### src/rtl/mem_arb_pkg.sv
// Shared types and defaults for the unified memory-port arbiter.
package mem_arb_pkg;
    localparam int DEF_ADDR_W = 16;
    localparam int DEF_DATA_W = 16;

    typedef enum logic [1:0] {IDLE, BUSY_I, BUSY_D, DROP} arbState_t;
    typedef enum logic [1:0] {SEL_NONE, SEL_IF, SEL_DM} arbSel_t;
endpackage

### src/rtl/mem_arb_sel.sv
// Winner pick between fetch and data requesters.
// MEM_ARB_RR_EN selects alternating priority on conflict; otherwise data always wins.
module mem_arb_sel
    import mem_arb_pkg::*;
(
    input  logic    ifElig,
    input  logic    dmElig,
    input  logic    lastData,
    output arbSel_t sel
);
`ifndef MEM_ARB_RR_EN
    logic unusedLastData;
    assign unusedLastData = lastData;
`endif

    always_comb begin
        sel = SEL_NONE;
        if (ifElig && dmElig) begin
`ifdef MEM_ARB_RR_EN
            sel = lastData ? SEL_IF : SEL_DM;
`else
            sel = SEL_DM;
`endif
        end else if (dmElig) begin
            sel = SEL_DM;
        end else if (ifElig) begin
            sel = SEL_IF;
        end
    end
endmodule

### src/rtl/mem_arbiter.sv
// Shares one memory port between fetch and memory stages; registers results, derives stalls.
// Optional MEM_ARB_RR_EN: alternating priority on conflict instead of data-first.
module mem_arbiter
    import mem_arb_pkg::*;
#(
    parameter int ADDR_W = DEF_ADDR_W,
    parameter int DATA_W = DEF_DATA_W
) (
    input  logic              clk,
    input  logic              rst_n,
    input  logic              ifReq,
    input  logic [ADDR_W-1:0] ifAddr,
    input  logic              ifFlush,
    output logic              ifDone,
    output logic [DATA_W-1:0] ifData,
    input  logic              dmRd,
    input  logic              dmWr,
    input  logic [ADDR_W-1:0] dmAddr,
    input  logic [DATA_W-1:0] dmWData,
    output logic              dmDone,
    output logic [DATA_W-1:0] dmRData,
    output logic              stallF,
    output logic              stallM,
    output logic              memReq,
    output logic              memWr,
    output logic [ADDR_W-1:0] memAddr,
    output logic [DATA_W-1:0] memWData,
    input  logic              memAck,
    input  logic [DATA_W-1:0] memRData
);
    arbState_t state;
    arbSel_t   sel;
    logic      ifElig;
    logic      dmElig;
    logic      lastData;

    // A request seen in its own Done cycle is the one just served, not a new one.
    assign ifElig = ifReq & ~ifDone;
    assign dmElig = (dmRd | dmWr) & ~dmDone;

    assign stallF = ifReq & ~ifDone;
    assign stallM = (dmRd | dmWr) & ~dmDone;

    mem_arb_sel uSel (
        .ifElig   (ifElig),
        .dmElig   (dmElig),
        .lastData (lastData),
        .sel      (sel)
    );

`ifdef MEM_ARB_RR_EN
    always_ff @(posedge clk or negedge rst_n) begin
        if (!rst_n) begin
            lastData <= 1'b0;
        end else if (state == IDLE && sel == SEL_DM) begin
            lastData <= 1'b1;
        end else if (state == IDLE && sel == SEL_IF) begin
            lastData <= 1'b0;
        end
    end
`else
    assign lastData = 1'b0;
`endif

    always_ff @(posedge clk or negedge rst_n) begin
        if (!rst_n) begin
            state    <= IDLE;
            memReq   <= 1'b0;
            memWr    <= 1'b0;
            memAddr  <= '0;
            memWData <= '0;
            ifDone   <= 1'b0;
            dmDone   <= 1'b0;
            ifData   <= '0;
            dmRData  <= '0;
        end else begin
            ifDone <= 1'b0;
            dmDone <= 1'b0;
            case (state)
                IDLE: begin
                    if (sel == SEL_DM) begin
                        memReq   <= 1'b1;
                        memWr    <= dmWr;   // rd+wr together is treated as a write
                        memAddr  <= dmAddr;
                        memWData <= dmWData;
                        state    <= BUSY_D;
                    end else if (sel == SEL_IF) begin
                        memReq  <= 1'b1;
                        memWr   <= 1'b0;
                        memAddr <= ifAddr;
                        state   <= BUSY_I;
                    end
                end
                BUSY_I: begin
                    if (memAck) begin
                        memReq <= 1'b0;
                        state  <= IDLE;
                        if (!ifFlush) begin
                            ifData <= memRData;
                            ifDone <= 1'b1;
                        end
                    end else if (ifFlush) begin
                        state <= DROP;
                    end
                end
                BUSY_D: begin
                    if (memAck) begin
                        memReq <= 1'b0;
                        memWr  <= 1'b0;
                        dmDone <= 1'b1;
                        state  <= IDLE;
                        if (!memWr) begin
                            dmRData <= memRData;
                        end
                    end
                end
                DROP: begin
                    // Memory cannot be cancelled; wait out the ack and discard it.
                    if (memAck) begin
                        memReq <= 1'b0;
                        state  <= IDLE;
                    end
                end
                default: state <= IDLE;
            endcase
        end
    end
endmodule
### config.mk
export PLATFORM = asap7
export DESIGN_NAME = mem_arbiter
export DESIGN_NICKNAME = d
export VERILOG_FILES = /design/src/rtl/mem_arb_pkg.sv /design/src/rtl/mem_arb_sel.sv /design/src/rtl/mem_arbiter.sv
export SDC_FILE = /design/constraint.sdc
export NUM_CORES = 1
export LEC_CHECK = 0
export BUFFER_PORTS_ARGS = -buffer_cell BUFx2_ASAP7_75t_R
export CAP_MARGIN = 20
export CORE_MARGIN = 1
export CORE_UTILIZATION = 56
export CORNER = BC
export DETAILED_ROUTE_END_ITERATION = 10
export GPL_ROUTABILITY_DRIVEN = 1
export GPL_TIMING_DRIVEN = 0
export PLACE_DENSITY = 0.94
export SLEW_MARGIN = 25
export SYNTH_ARGS = -nofsm -noshare
export SYNTH_HDL_FRONTEND = slang
export SYNTH_HIERARCHICAL = 1
export SYNTH_MINIMUM_KEEP_SIZE = 0
export SYNTH_SLANG_ARGS = --single-unit
export TNS_END_PERCENT = 30
### constraint.sdc
# times in ps, capacitances in fF
create_clock -name clk -period 530 [get_ports clk]
set_input_delay 106 -clock clk [delete_from_list [all_inputs] [get_ports clk]]
set_output_delay 106 -clock clk [all_outputs]
set_load 2 [all_outputs]
==> flow_summary_export.csv, run 1 <==
group,metric,value,unit
run_status,status,"finished clean",
critical_path,critPathMaxFanout,3,
min_path,holdPathStages,2,
pwr,ir_drop,0.00479,V
clock_network,cts_setup_buffers,0,
die,num_rows,35,
clock_network,cts_tree,"built",
sta,setup_tns,0,ps
drt,vias,4427,
placed_design,numPortBuffers,140,
drt,wl,1280,µm
sta,max_slew.worst_pin.slew,50.0,ps
final_layout,drive_gt1_share,40.1,%
sta,finalMaxSlewViolations,0,
critical_path,crit_buf_inv,2,
clock_network,clockBufferDepth,2,
sta,setup_viol,0,
min_path,hp-class,"register to register",
critical_path,end_kind,"output pin",
final_layout,fin_cells,653,
pwr,total_power,0.00107,W
drt,drt_pass1_iterations,4,
clock_network,root_buffer,"BUFx2",
global_routing,first_global_vias,4229,
sta,fin_crit_sh,49.5,%
sta,rsz0062_at_grt,"no",
synthesis,synth_top_cells_by_count,"INVx1, DFFASRHQNx1, AO21x1",
clock_network,clock_latency,48,ps
die,die_area,135,µm²
synthesis,synth_most_common_cell,"INVx1",
pwr,p_leak,30.8,nW
clock_network,numClockSinks,70,
synthesis,synth_area,51.9,µm²
sta,skew,4.00,ps
critical_path,rrSetupSlack,318,ps
critical_path,start_kind,"input pin",
sta,fin_ws,268,ps
drt,wl_per_cell,1.96,µm
drt,antenna_left,0,
critical_path,required,424,ps
global_routing,grt_pass1_wl,2040,µm
final_layout,area_growth,33.5,%
sta,max_freq,3.81,GHz
final_layout,antenna-diode-count,0,
synthesis,synthArstFlopShare,100,%
critical_path,r2r_end,"memAddr[15]",
synthesis,ys_warn_count,33,
synthesis,ys_types,26,
critical_path,crit_type,"input pin to output pin",
critical_path,critPathMaxStageDelay,20,ps
critical_path,cpMaxStageDelayCell,"OA21x2",
synthesis,synth_compound_area_share,21.9,%
critical_path,reg2regPathDepth,7,
critical_path,path_common_cell,"BUFx2",
drt,drt_iter0_drc,130,
final_layout,fill_cells,411,
critical_path,cp.arrival,156,ps
drt,via_per_inst,6.78,
critical_path,crit_family,"buffers and inverters",
sta,finalHoldViolations,0,
synthesis,synth_xor_area_share,0.309,%
clock_network,path_clk_slew,29,ps
die,die_x,11.6,µm
placed_design,gp_congestion,0.570,
final_layout,final_nets,649,
critical_path,worstPathCellList,"BUFx2 -> OA21x2 -> BUFx2",
sta,slew_headroom,84.4,%
sta,fin_hold_ws,46.4,ps
min_path,whs_endpoint,"memReq",
synthesis,ys_ff_latch,70,
synthesis,synth_comb_area_leader,"compound AO/OA/AOI/OAI gates",
synthesis,synth-simple-area-share,15.3,%
synthesis,ys_top_cells_by_area,"DFFASRHQNx1, AO21x1, AND5x1",
synthesis,yosysTopAreaCellShare,51.1,%
clock_network,cts_hold_buf,0,
placed_design,pre_cts_ws,245,ps
synthesis,synth_area_leader_cell,"DFFASRHQNx1",
clock_network,h-tree-depth,3,
die,initial_utilization,57.4,%
drt,drc,0,
synthesis,synth.avg_cell_area,0.145,µm²
synthesis,ys_seq_area_share,51.1,%
global_routing,grt_start_max_net_pins,71,
min_path,hp-start,"memReq",
critical_path,r2r-start,"dmDone",
pwr,power_density,15400,nW/µm²
die,die-height,11.6,µm
synthesis,synth_fa_ha_area_share,0,%
clock_network,ctsResizeCount,0,
flow_run,cap_violations,0,
global_routing,overflow,0,
synthesis,synthFlopType,"DFFASRHQNx1",
synthesis,synthCells,357,
clock_network,numCtsBuffers,9,
die,design.core.area,90.3,µm²
sta,layout_min_cycle_time,262,ps
placed_design,numPlacedInstances,635,
die,pin_count,141,
placed_design,dp_hpwl,986,µm
global_routing,grt_usage,11.7,%
==> worst max path at each step <==
stage / start / to / slack [ps] / cells past startpoint
after floorplan: dmRd / memAddr[10] / 267 / 7
after global placement: dmWr / memAddr[15] / 247 / 8
after detailed placement: dmWr / memAddr[15] / 245 / 8
after CTS: dmWr / stallM / 268 / 3
after global routing: dmWr / stallM / 267 / 3
final: dmWr / stallM / 268 / 3
==> flip-flops by register name, indices dropped and copies added (netlist names) <==
name,cells
memAddr,16
dmDone,1
ifDone,1
state,2
memWData,16
memWr,1
ifData,16
memReq,1
dmRData,16
==> layout by cell type (no fill, tap or decap), drive strengths merged <==
| master | instances |
|---|---|
| AO32 | 2 |
| AND2 | 3 |
| CKINVDC | 1 |
| OA31 | 16 |
| OR4 | 3 |
| OR3 | 2 |
| OR5 | 1 |
| AND5 | 31 |
| AND3 | 17 |
| OA21 | 19 |
| NAND2 | 3 |
| BUF | 181 |
| AO21 | 65 |
| XOR2 | 1 |
| INV | 83 |
| DFFASRHQN | 70 |
| AND4 | 15 |
| TIEHI | 70 |
==> cells by family after synthesis <==
kind of cell	after synthesis
buffers and inverters	107
AOI/OAI and AO/OA	102
DFF	70
xor gates and xnor gates	1
other	2
and+or+nand+nor	75
==> tightest hold or removal path: cells and delay by family (launching register included) <==
kind             cells  cell delay [ps]
AO/OA/AOI/OAI        1               12
AND/OR/NAND/NOR      1                5
flip-flops           1               44
==> metal layers <==
layer | up-vias | track usage (%) | wire, µm
M3 | 477 | 22.9 | 607
M7 | - | 0 | 0
M6 | 0 | 0 | 0
M5 | 2 | 4.22 | 67
M4 | 80 | 4.49 | 215
M2 | 2258 | 26.0 | 391
M1 | 1610 | - | -
==> per-stage QoR <==
stage / utilization [%] / area, µm²
3_5_place_dp: 74.3 / 67.1
3_3_place_gp: 74.3 / 67.1
4_1_cts: 76.0 / 68.6
6_report: 76.7 / 69.3
2_1_floorplan: - / 54.9
5_1_grt: 76.7 / 69.3
==> power breakdown <==
part | switching (W) | internal (W) | leakage [nW]
clock | 0.0000827 | 0.0000331 | 0.893
sequential | 0.0000324 | 0.000335 | 8.00
combinational | 0.000305 | 0.000281 | 22.0
total | 0.000420 | 0.000649 | 30.8
==> layout make-up <==
class / instances / area (µm²) / share of cell area (%)
sequential: 70 / 26.5 / 38.3
multi-input combinational: 178 / 19.4 / 28.1
buffer: 30 / 2.41 / 3.47
inverter: 77 / 3.43 / 4.95
tie: 70 / 3.06 / 4.42
tap: 70 / 2.04 / 2.95
clock inverter: 7 / 0.860 / 1.24
clock buffer: 9 / 0.656 / 0.947
timing repair buffer: 142 / 10.8 / 15.7
(Power assumes the default switching activity.)
==> inputs of run 2 (changes only) <==
--- a/config.mk
+++ b/config.mk
@@ -8,12 +8,12 @@
 export BUFFER_PORTS_ARGS = -buffer_cell BUFx2_ASAP7_75t_R
 export CAP_MARGIN = 20
 export CORE_MARGIN = 1
-export CORE_UTILIZATION = 56
+export CORE_UTILIZATION = 47
 export CORNER = BC
 export DETAILED_ROUTE_END_ITERATION = 10
 export GPL_ROUTABILITY_DRIVEN = 1
 export GPL_TIMING_DRIVEN = 0
-export PLACE_DENSITY = 0.94
+export PLACE_DENSITY = 0.85
 export SLEW_MARGIN = 25
 export SYNTH_ARGS = -nofsm -noshare
 export SYNTH_HDL_FRONTEND = slang
==> constraint.sdc (replaced) <==
# times in ps, capacitances in fF
create_clock -name clk -period 231 [get_ports clk]
set_input_delay 46.2 -clock clk [delete_from_list [all_inputs] [get_ports clk]]
set_output_delay 46.2 -clock clk [all_outputs]
set_load 2 [all_outputs]
==> run 2 against run 1 <==
  * Combinational power is 130% higher
  * Sequential power up 130%
  * Largest cell class unchanged
  * Register-to-register slack got worse by 310 ps
  * Clock power grew to 2.9 times the previous value
  * Non-clock buffer count rose by 1
  * Routed wire length up 0.47%
  * Design area is 1.3% higher
==> flow_summary_export.csv, run 2 (synthesis results as in run 1) <==
group,metric,value,unit
clock_network,cts_setup_buffers,0,
placed_design,dp_hpwl,1010,µm
clock_network,numClockSinks,70,
placed_design,dpl_cell_area,67.3,µm²
final_layout,final_nets,650,
clock_network,cts_tree,"built",
final_layout,final_cell_mix,"BUFx2, INVx1, DFFASRHQNx1, TIEHIx1, AO21x1",
drt,drt_iter0_drc,56,
sta,layout_min_cycle_time,220,ps
critical_path,cp.arrival,254,ps
pwr,power_density,35900,nW/µm²
final_layout,area_growth,35.2,%
critical_path,critPathMaxStageDelay,48,ps
die,num_rows,38,
sta,fin_crit_sh,95.4,%
clock_network,clock_latency,47,ps
die,initial_utilization,48.3,%
final_layout,antenna-diode-count,0,
critical_path,required,265,ps
sta,rsz0062_at_grt,"no",
placed_design,gp_congestion,0.554,
sta,setup_tns,0,ps
clock_network,path_clk_slew,27,ps
pwr,p_leak,31.4,nW
global_routing,overflow,0,
drt,drc,0,
flow_run,cap_violations,0,
drt,drt_pass1_iterations,3,
die,design.core.area,107,µm²
die,die-height,12.5,µm
drt,vias,4321,
clock_network,numCtsBuffers,9,
final_layout,final_common_cell,"BUFx2",
min_path,hp-class,"input pin to register",
drt,wl,1290,µm
pwr,ir_drop,0.0134,V
final_layout,drive_gt1_share,40.2,%
sta,max_slew.worst_pin.slew,72.7,ps
drt,wl_per_cell,1.95,µm
clock_network,root_buffer,"BUFx2",
global_routing,grt_start_max_net_pins,71,
sta,finalHoldViolations,0,
die,die_x,12.5,µm
critical_path,path_common_cell,"BUFx6f",
die,die_area,156,µm²
clock_network,clockBufferDepth,2,
clock_network,h-tree-depth,3,
global_routing,grt_usage,10.0,%
final_layout,fin_cells,660,
critical_path,cpMaxStageDelayCell,"DFFASRHQNx1",
sta,skew,4.60,ps
run_status,status,"finished clean",
placed_design,numPlacedInstances,641,
sta,slew_headroom,77.3,%
final_layout,fill_cells,592,
drt,antenna_left,0,
critical_path,end_kind,"register",
critical_path,worstPathCellList,"OA21x2 -> BUFx2 -> BUFx6f -> XOR2x2 -> NAND2x2 -> BUFx6f -> OA31x2",
placed_design,numPortBuffers,140,
critical_path,start_kind,"register",
drt,via_per_inst,6.55,
global_routing,first_global_vias,4143,
global_routing,grt_pass1_wl,1970,µm
sta,setup_viol,0,
final_layout,postLayoutCellArea,70.2,µm²
critical_path,crit_type,"register to register",
die,pin_count,141,
clock_network,ctsResizeCount,0,
critical_path,critPathMaxFanout,10,
pwr,total_power,0.00252,W
sta,finalMaxSlewViolations,0,
sta,max_freq,4.54,GHz
-- run 2: worst paths after layout --
kind | startpoint | endpoint | slack, ps | depth (start not counted)
worst max register to register | dmDone | memAddr[13] | 11 | 7
min in group asynchronous | rst_n | memAddr[1] | 13 | 2
worst min-delay path | dmWr | memWr | 11 | 2
max in group asynchronous | rst_n | memWData[5] | 131 | 4
worst max-delay path | dmDone | memAddr[13] | 11 | 7
worst min register to register | memReq | memReq | 47 | 2
-- run 2: cell type report --
cell class | instances | area, µm² | share of cell area [%]
Buffer | 30 | 2.41 | 3.43
Clock buffer | 12 | 1.36 | 1.93
Clock inverter | 4 | 0.802 | 1.14
Inverter | 77 | 3.43 | 4.88
Multi-Input combinational cell | 178 | 19.4 | 27.7
Sequential cell | 70 | 26.5 | 37.8
Tap cell | 76 | 2.22 | 3.16
Tie cell | 70 | 3.06 | 4.36
Timing Repair Buffer | 143 | 10.9 | 15.6
-- run 2: what timing repair did --
action	CTS	global route
hold buffers	0	1
endpoints found under the setup margin	0	0
hold endpoints to repair	0	2
-- run 2: metrics by stage --
step                      hold slack, ps  worst slack [ps]  util [%]
final                               10.9              10.7      65.3
after global routing                7.15              7.31      65.3
after floorplan                     29.3              28.2         -
after CTS                           9.46              14.9      64.6
after global placement              46.3              4.80      62.6
after detailed placement            47.0              3.86      62.6
-- run 2: routing by layer --
layer  wire length, µm  global-route usage [%]  share of wire (%)  up-vias
M2                 418                    22.6                 32     2274
M4                 220                    4.51                 17       66
M3                 588                    19.4                 46      369
M5                  61                    3.10                4.7        0
M6                   0                       0                  0        0
M1                   -                       -                  -     1612
M7                   0                       0                  0        -
-- run 2: worst max-delay path, delay by kind of cell (launching register included) --
family	cells	cell delay [ps]
xor+xnor	1	29
buf+inv	3	52
flops	1	48
simple gates	1	25
compound gates	2	46
-- run 2: where the power goes --
group	internal (W)	leakage, nW	switching (W)
logic	0.000644	22.0	0.000700
clock network	0.000154	1.38	0.000178
registers	0.000768	8.00	0.0000748
total	0.00157	31.4	0.000953
==> inputs of run 3 (changes only) <==
--- a/config.mk
+++ b/config.mk
@@ -17,7 +17,4 @@
 export SLEW_MARGIN = 25
 export SYNTH_ARGS = -nofsm -noshare
 export SYNTH_HDL_FRONTEND = slang
-export SYNTH_HIERARCHICAL = 1
-export SYNTH_MINIMUM_KEEP_SIZE = 0
 export SYNTH_SLANG_ARGS = --single-unit
-export TNS_END_PERCENT = 30
==> run 3 against run 2 <==
  * Design area grew 0.54%
  * Global-route usage shrank 0.14 points
  * Via count grew 2.4%
  * Sequential power is essentially flat
  * Cell count grew 0.91%
  * Critical path type is now register to output pin
  * Setup slack lost 1.8 ps
  * Clock skew shrank 0.98 ps
==> flow_summary_export.csv, run 3 <==
group,metric,value,unit
critical_path,worstPathCellList,"BUFx6f -> OAI21x1 -> INVx2 -> BUFx6f -> BUFx12f -> BUFx3",
drt,drt_iter0_drc,148,
critical_path,cpMaxStageDelayCell,"DFFASRHQNx1",
final_layout,area_growth,36.1,%
synthesis,synth_area_leader_cell,"DFFASRHQNx1",
global_routing,first_global_vias,4285,
pwr,ir_drop,0.0130,V
clock_network,h-tree-depth,3,
critical_path,cp.arrival,176,ps
placed_design,gp_congestion,0.561,
synthesis,ys_top_cells_by_area,"DFFASRHQNx1, AO21x1, AND5x1",
synthesis,ys_seq_area_share,51.2,%
pwr,total_power,0.00256,W
critical_path,path_common_cell,"BUFx6f",
die,initial_utilization,48.2,%
placed_design,numPortBuffers,139,
final_layout,fill_cells,583,
clock_network,path_clk_slew,25,ps
final_layout,postLayoutCellArea,70.5,µm²
synthesis,synthCells,357,
sta,finalHoldViolations,0,
final_layout,final_nets,656,
final_layout,antenna-diode-count,0,
final_layout,postLayoutCoreUtil,65.6,%
die,die_area,156,µm²
synthesis,yosysTopAreaCellShare,51.2,%
pwr,power_density,36300,nW/µm²
run_status,status,"finished clean",
clock_network,clockBufferDepth,2,
sta,layout_min_cycle_time,222,ps
sta,fin_crit_sh,96.2,%
flow_run,cap_violations,0,
clock_network,root_buffer,"BUFx2",
synthesis,synth_top_cells_by_count,"AO21x1, INVx1, DFFASRHQNx1",
pwr,p_leak,31.1,nW
global_routing,grt_start_max_net_pins,71,
final_layout,final_cell_mix,"BUFx2, AO21x1, INVx1",
min_path,hp-class,"input pin to asynchronous set/reset pin",
synthesis,synth.avg_cell_area,0.145,µm²
critical_path,startpoint,"dmDone",
drt,wl,1270,µm
clock_network,cts_hold_buf,0,
sta,fin_hold_ws,7.10,ps
drt,drc,0,
placed_design,dpl_cell_area,67.2,µm²
global_routing,overflow,0,
final_layout,drive_gt1_share,39.3,%
critical_path,r2r-start,"dmDone",
critical_path,start_kind,"register",
critical_path,crit_type,"register to output pin",
global_routing,grt_usage,9.91,%
synthesis,synthFlopType,"DFFASRHQNx1",
sta,slew_headroom,75.5,%
sta,max_slew.worst_pin.slew,78.3,ps
synthesis,synth_area,51.8,µm²
sta,max_freq,4.50,GHz
sta,setup_tns,0,ps
critical_path,required,185,ps
clock_network,numCtsBuffers,9,
clock_network,cts_tree,"built",
synthesis,ys_types,25,
sta,finalMaxSlewViolations,0,
drt,vias,4424,
synthesis,ys_warn_count,1,
global_routing,grt_pass1_wl,1970,µm
die,num_rows,38,
clock_network,clock_latency,46,ps
critical_path,critPathMaxFanout,10,
critical_path,critPathMaxStageDelay,46,ps
drt,antenna_left,0,
drt,drt_pass1_iterations,3,
die,design.core.area,107,µm²
sta,rsz0062_at_grt,"no",
synthesis,synth_most_common_cell,"AO21x1",
die,pin_count,141,
drt,via_per_inst,6.64,
synthesis,ys_ff_latch,70,
sta,setup_viol,0,
sta,skew,3.62,ps
clock_network,numClockSinks,70,
synthesis,synthArstFlopShare,100,%
placed_design,dp_hpwl,988,µm
critical_path,end_kind,"output pin",
drt,wl_per_cell,1.91,µm
die,die_x,12.5,µm
final_layout,final_common_cell,"BUFx2",
die,die-height,12.5,µm
-- run 3: cell types whose count changed after synthesis, sizes merged, moves of 2 or more --
cell    change
OR4         -2
OAI21       +2
AO21       +19
AOI211     +16
OA21       -16
OA31       -16
OA211      +16
INV         -3
BUF         +2
AND4       -14
-- run 3: where the power goes --
part	switching, W	total, W	internal (W)	leakage (nW)
sequential	0.0000968	0.000842	0.000746	7.93
combinational	0.000702	0.00133	0.000633	21.4
clock	0.000157	0.000383	0.000226	1.76
-- run 3: worst paths after layout --
| kind | to | slack, ps | cells after the start |
|---|---|---|---|
| setup / recovery | stallM | 9 | 6 |
| hold / removal | memAddr[5] | 7 | 1 |
| setup reg to reg | memWData[5] | 46 | 8 |
| hold reg to reg | memWData[1] | 48 | 2 |
| max in group asynchronous | ifData[3] | 162 | 2 |
| min in group clk | memWData[11] | 12 | 2 |
-- run 3: cell type report --
type	count	area, µm²	area share (%)
repair buffers	148	11.3	16.1
flip-flops and latches	70	26.5	37.6
clock buffers	16	2.11	3.00
inverters	74	3.27	4.63
plain buffers	32	3.05	4.32
multi-input cells	180	19.0	26.9
tie cells	70	3.06	4.34
well taps	76	2.22	3.14
-- run 3: stage by stage --
step	setup WS, ps	instances
floorplan	59.1	426
global placement	26.2	641
detailed placement	25.3	641
CTS	5.51	659
global route	1.19	666
finish	8.87	666
-- run 3: cells by family after synthesis --
group,count (synthesis),synth area share [%]
and+or+nand+nor,57,11.6
buffers and inverters,106,12.2
other,1,0.0844
DFF,70,51.2
AOI/OAI and AO/OA,123,25.0
-- run 3: what timing repair did --
action	in CTS	in global routing
setup endpoints to repair	1	1
resized for setup	0	1
setup buffers	2	5
-- run 3: per-layer routing --
layer,global-route usage [%],vias up,part of all wire [%],wire [µm]
M1,-,1630,-,-
M2,20.1,2319,31,395
M3,19.2,368,48,608
M4,3.74,107,12,153
M5,6.04,0,9.0,115
M6,0,0,0,0
M7,0,-,0,0
-- run 3: worst max-delay path: cells and delay by family, from the launching register on --
| family | cells | cell delay [ps] |
|---|---|---|
| AOI/OAI and AO/OA | 1 | 12 |
| buffers and inverters | 5 | 66 |
| DFF | 1 | 46 |
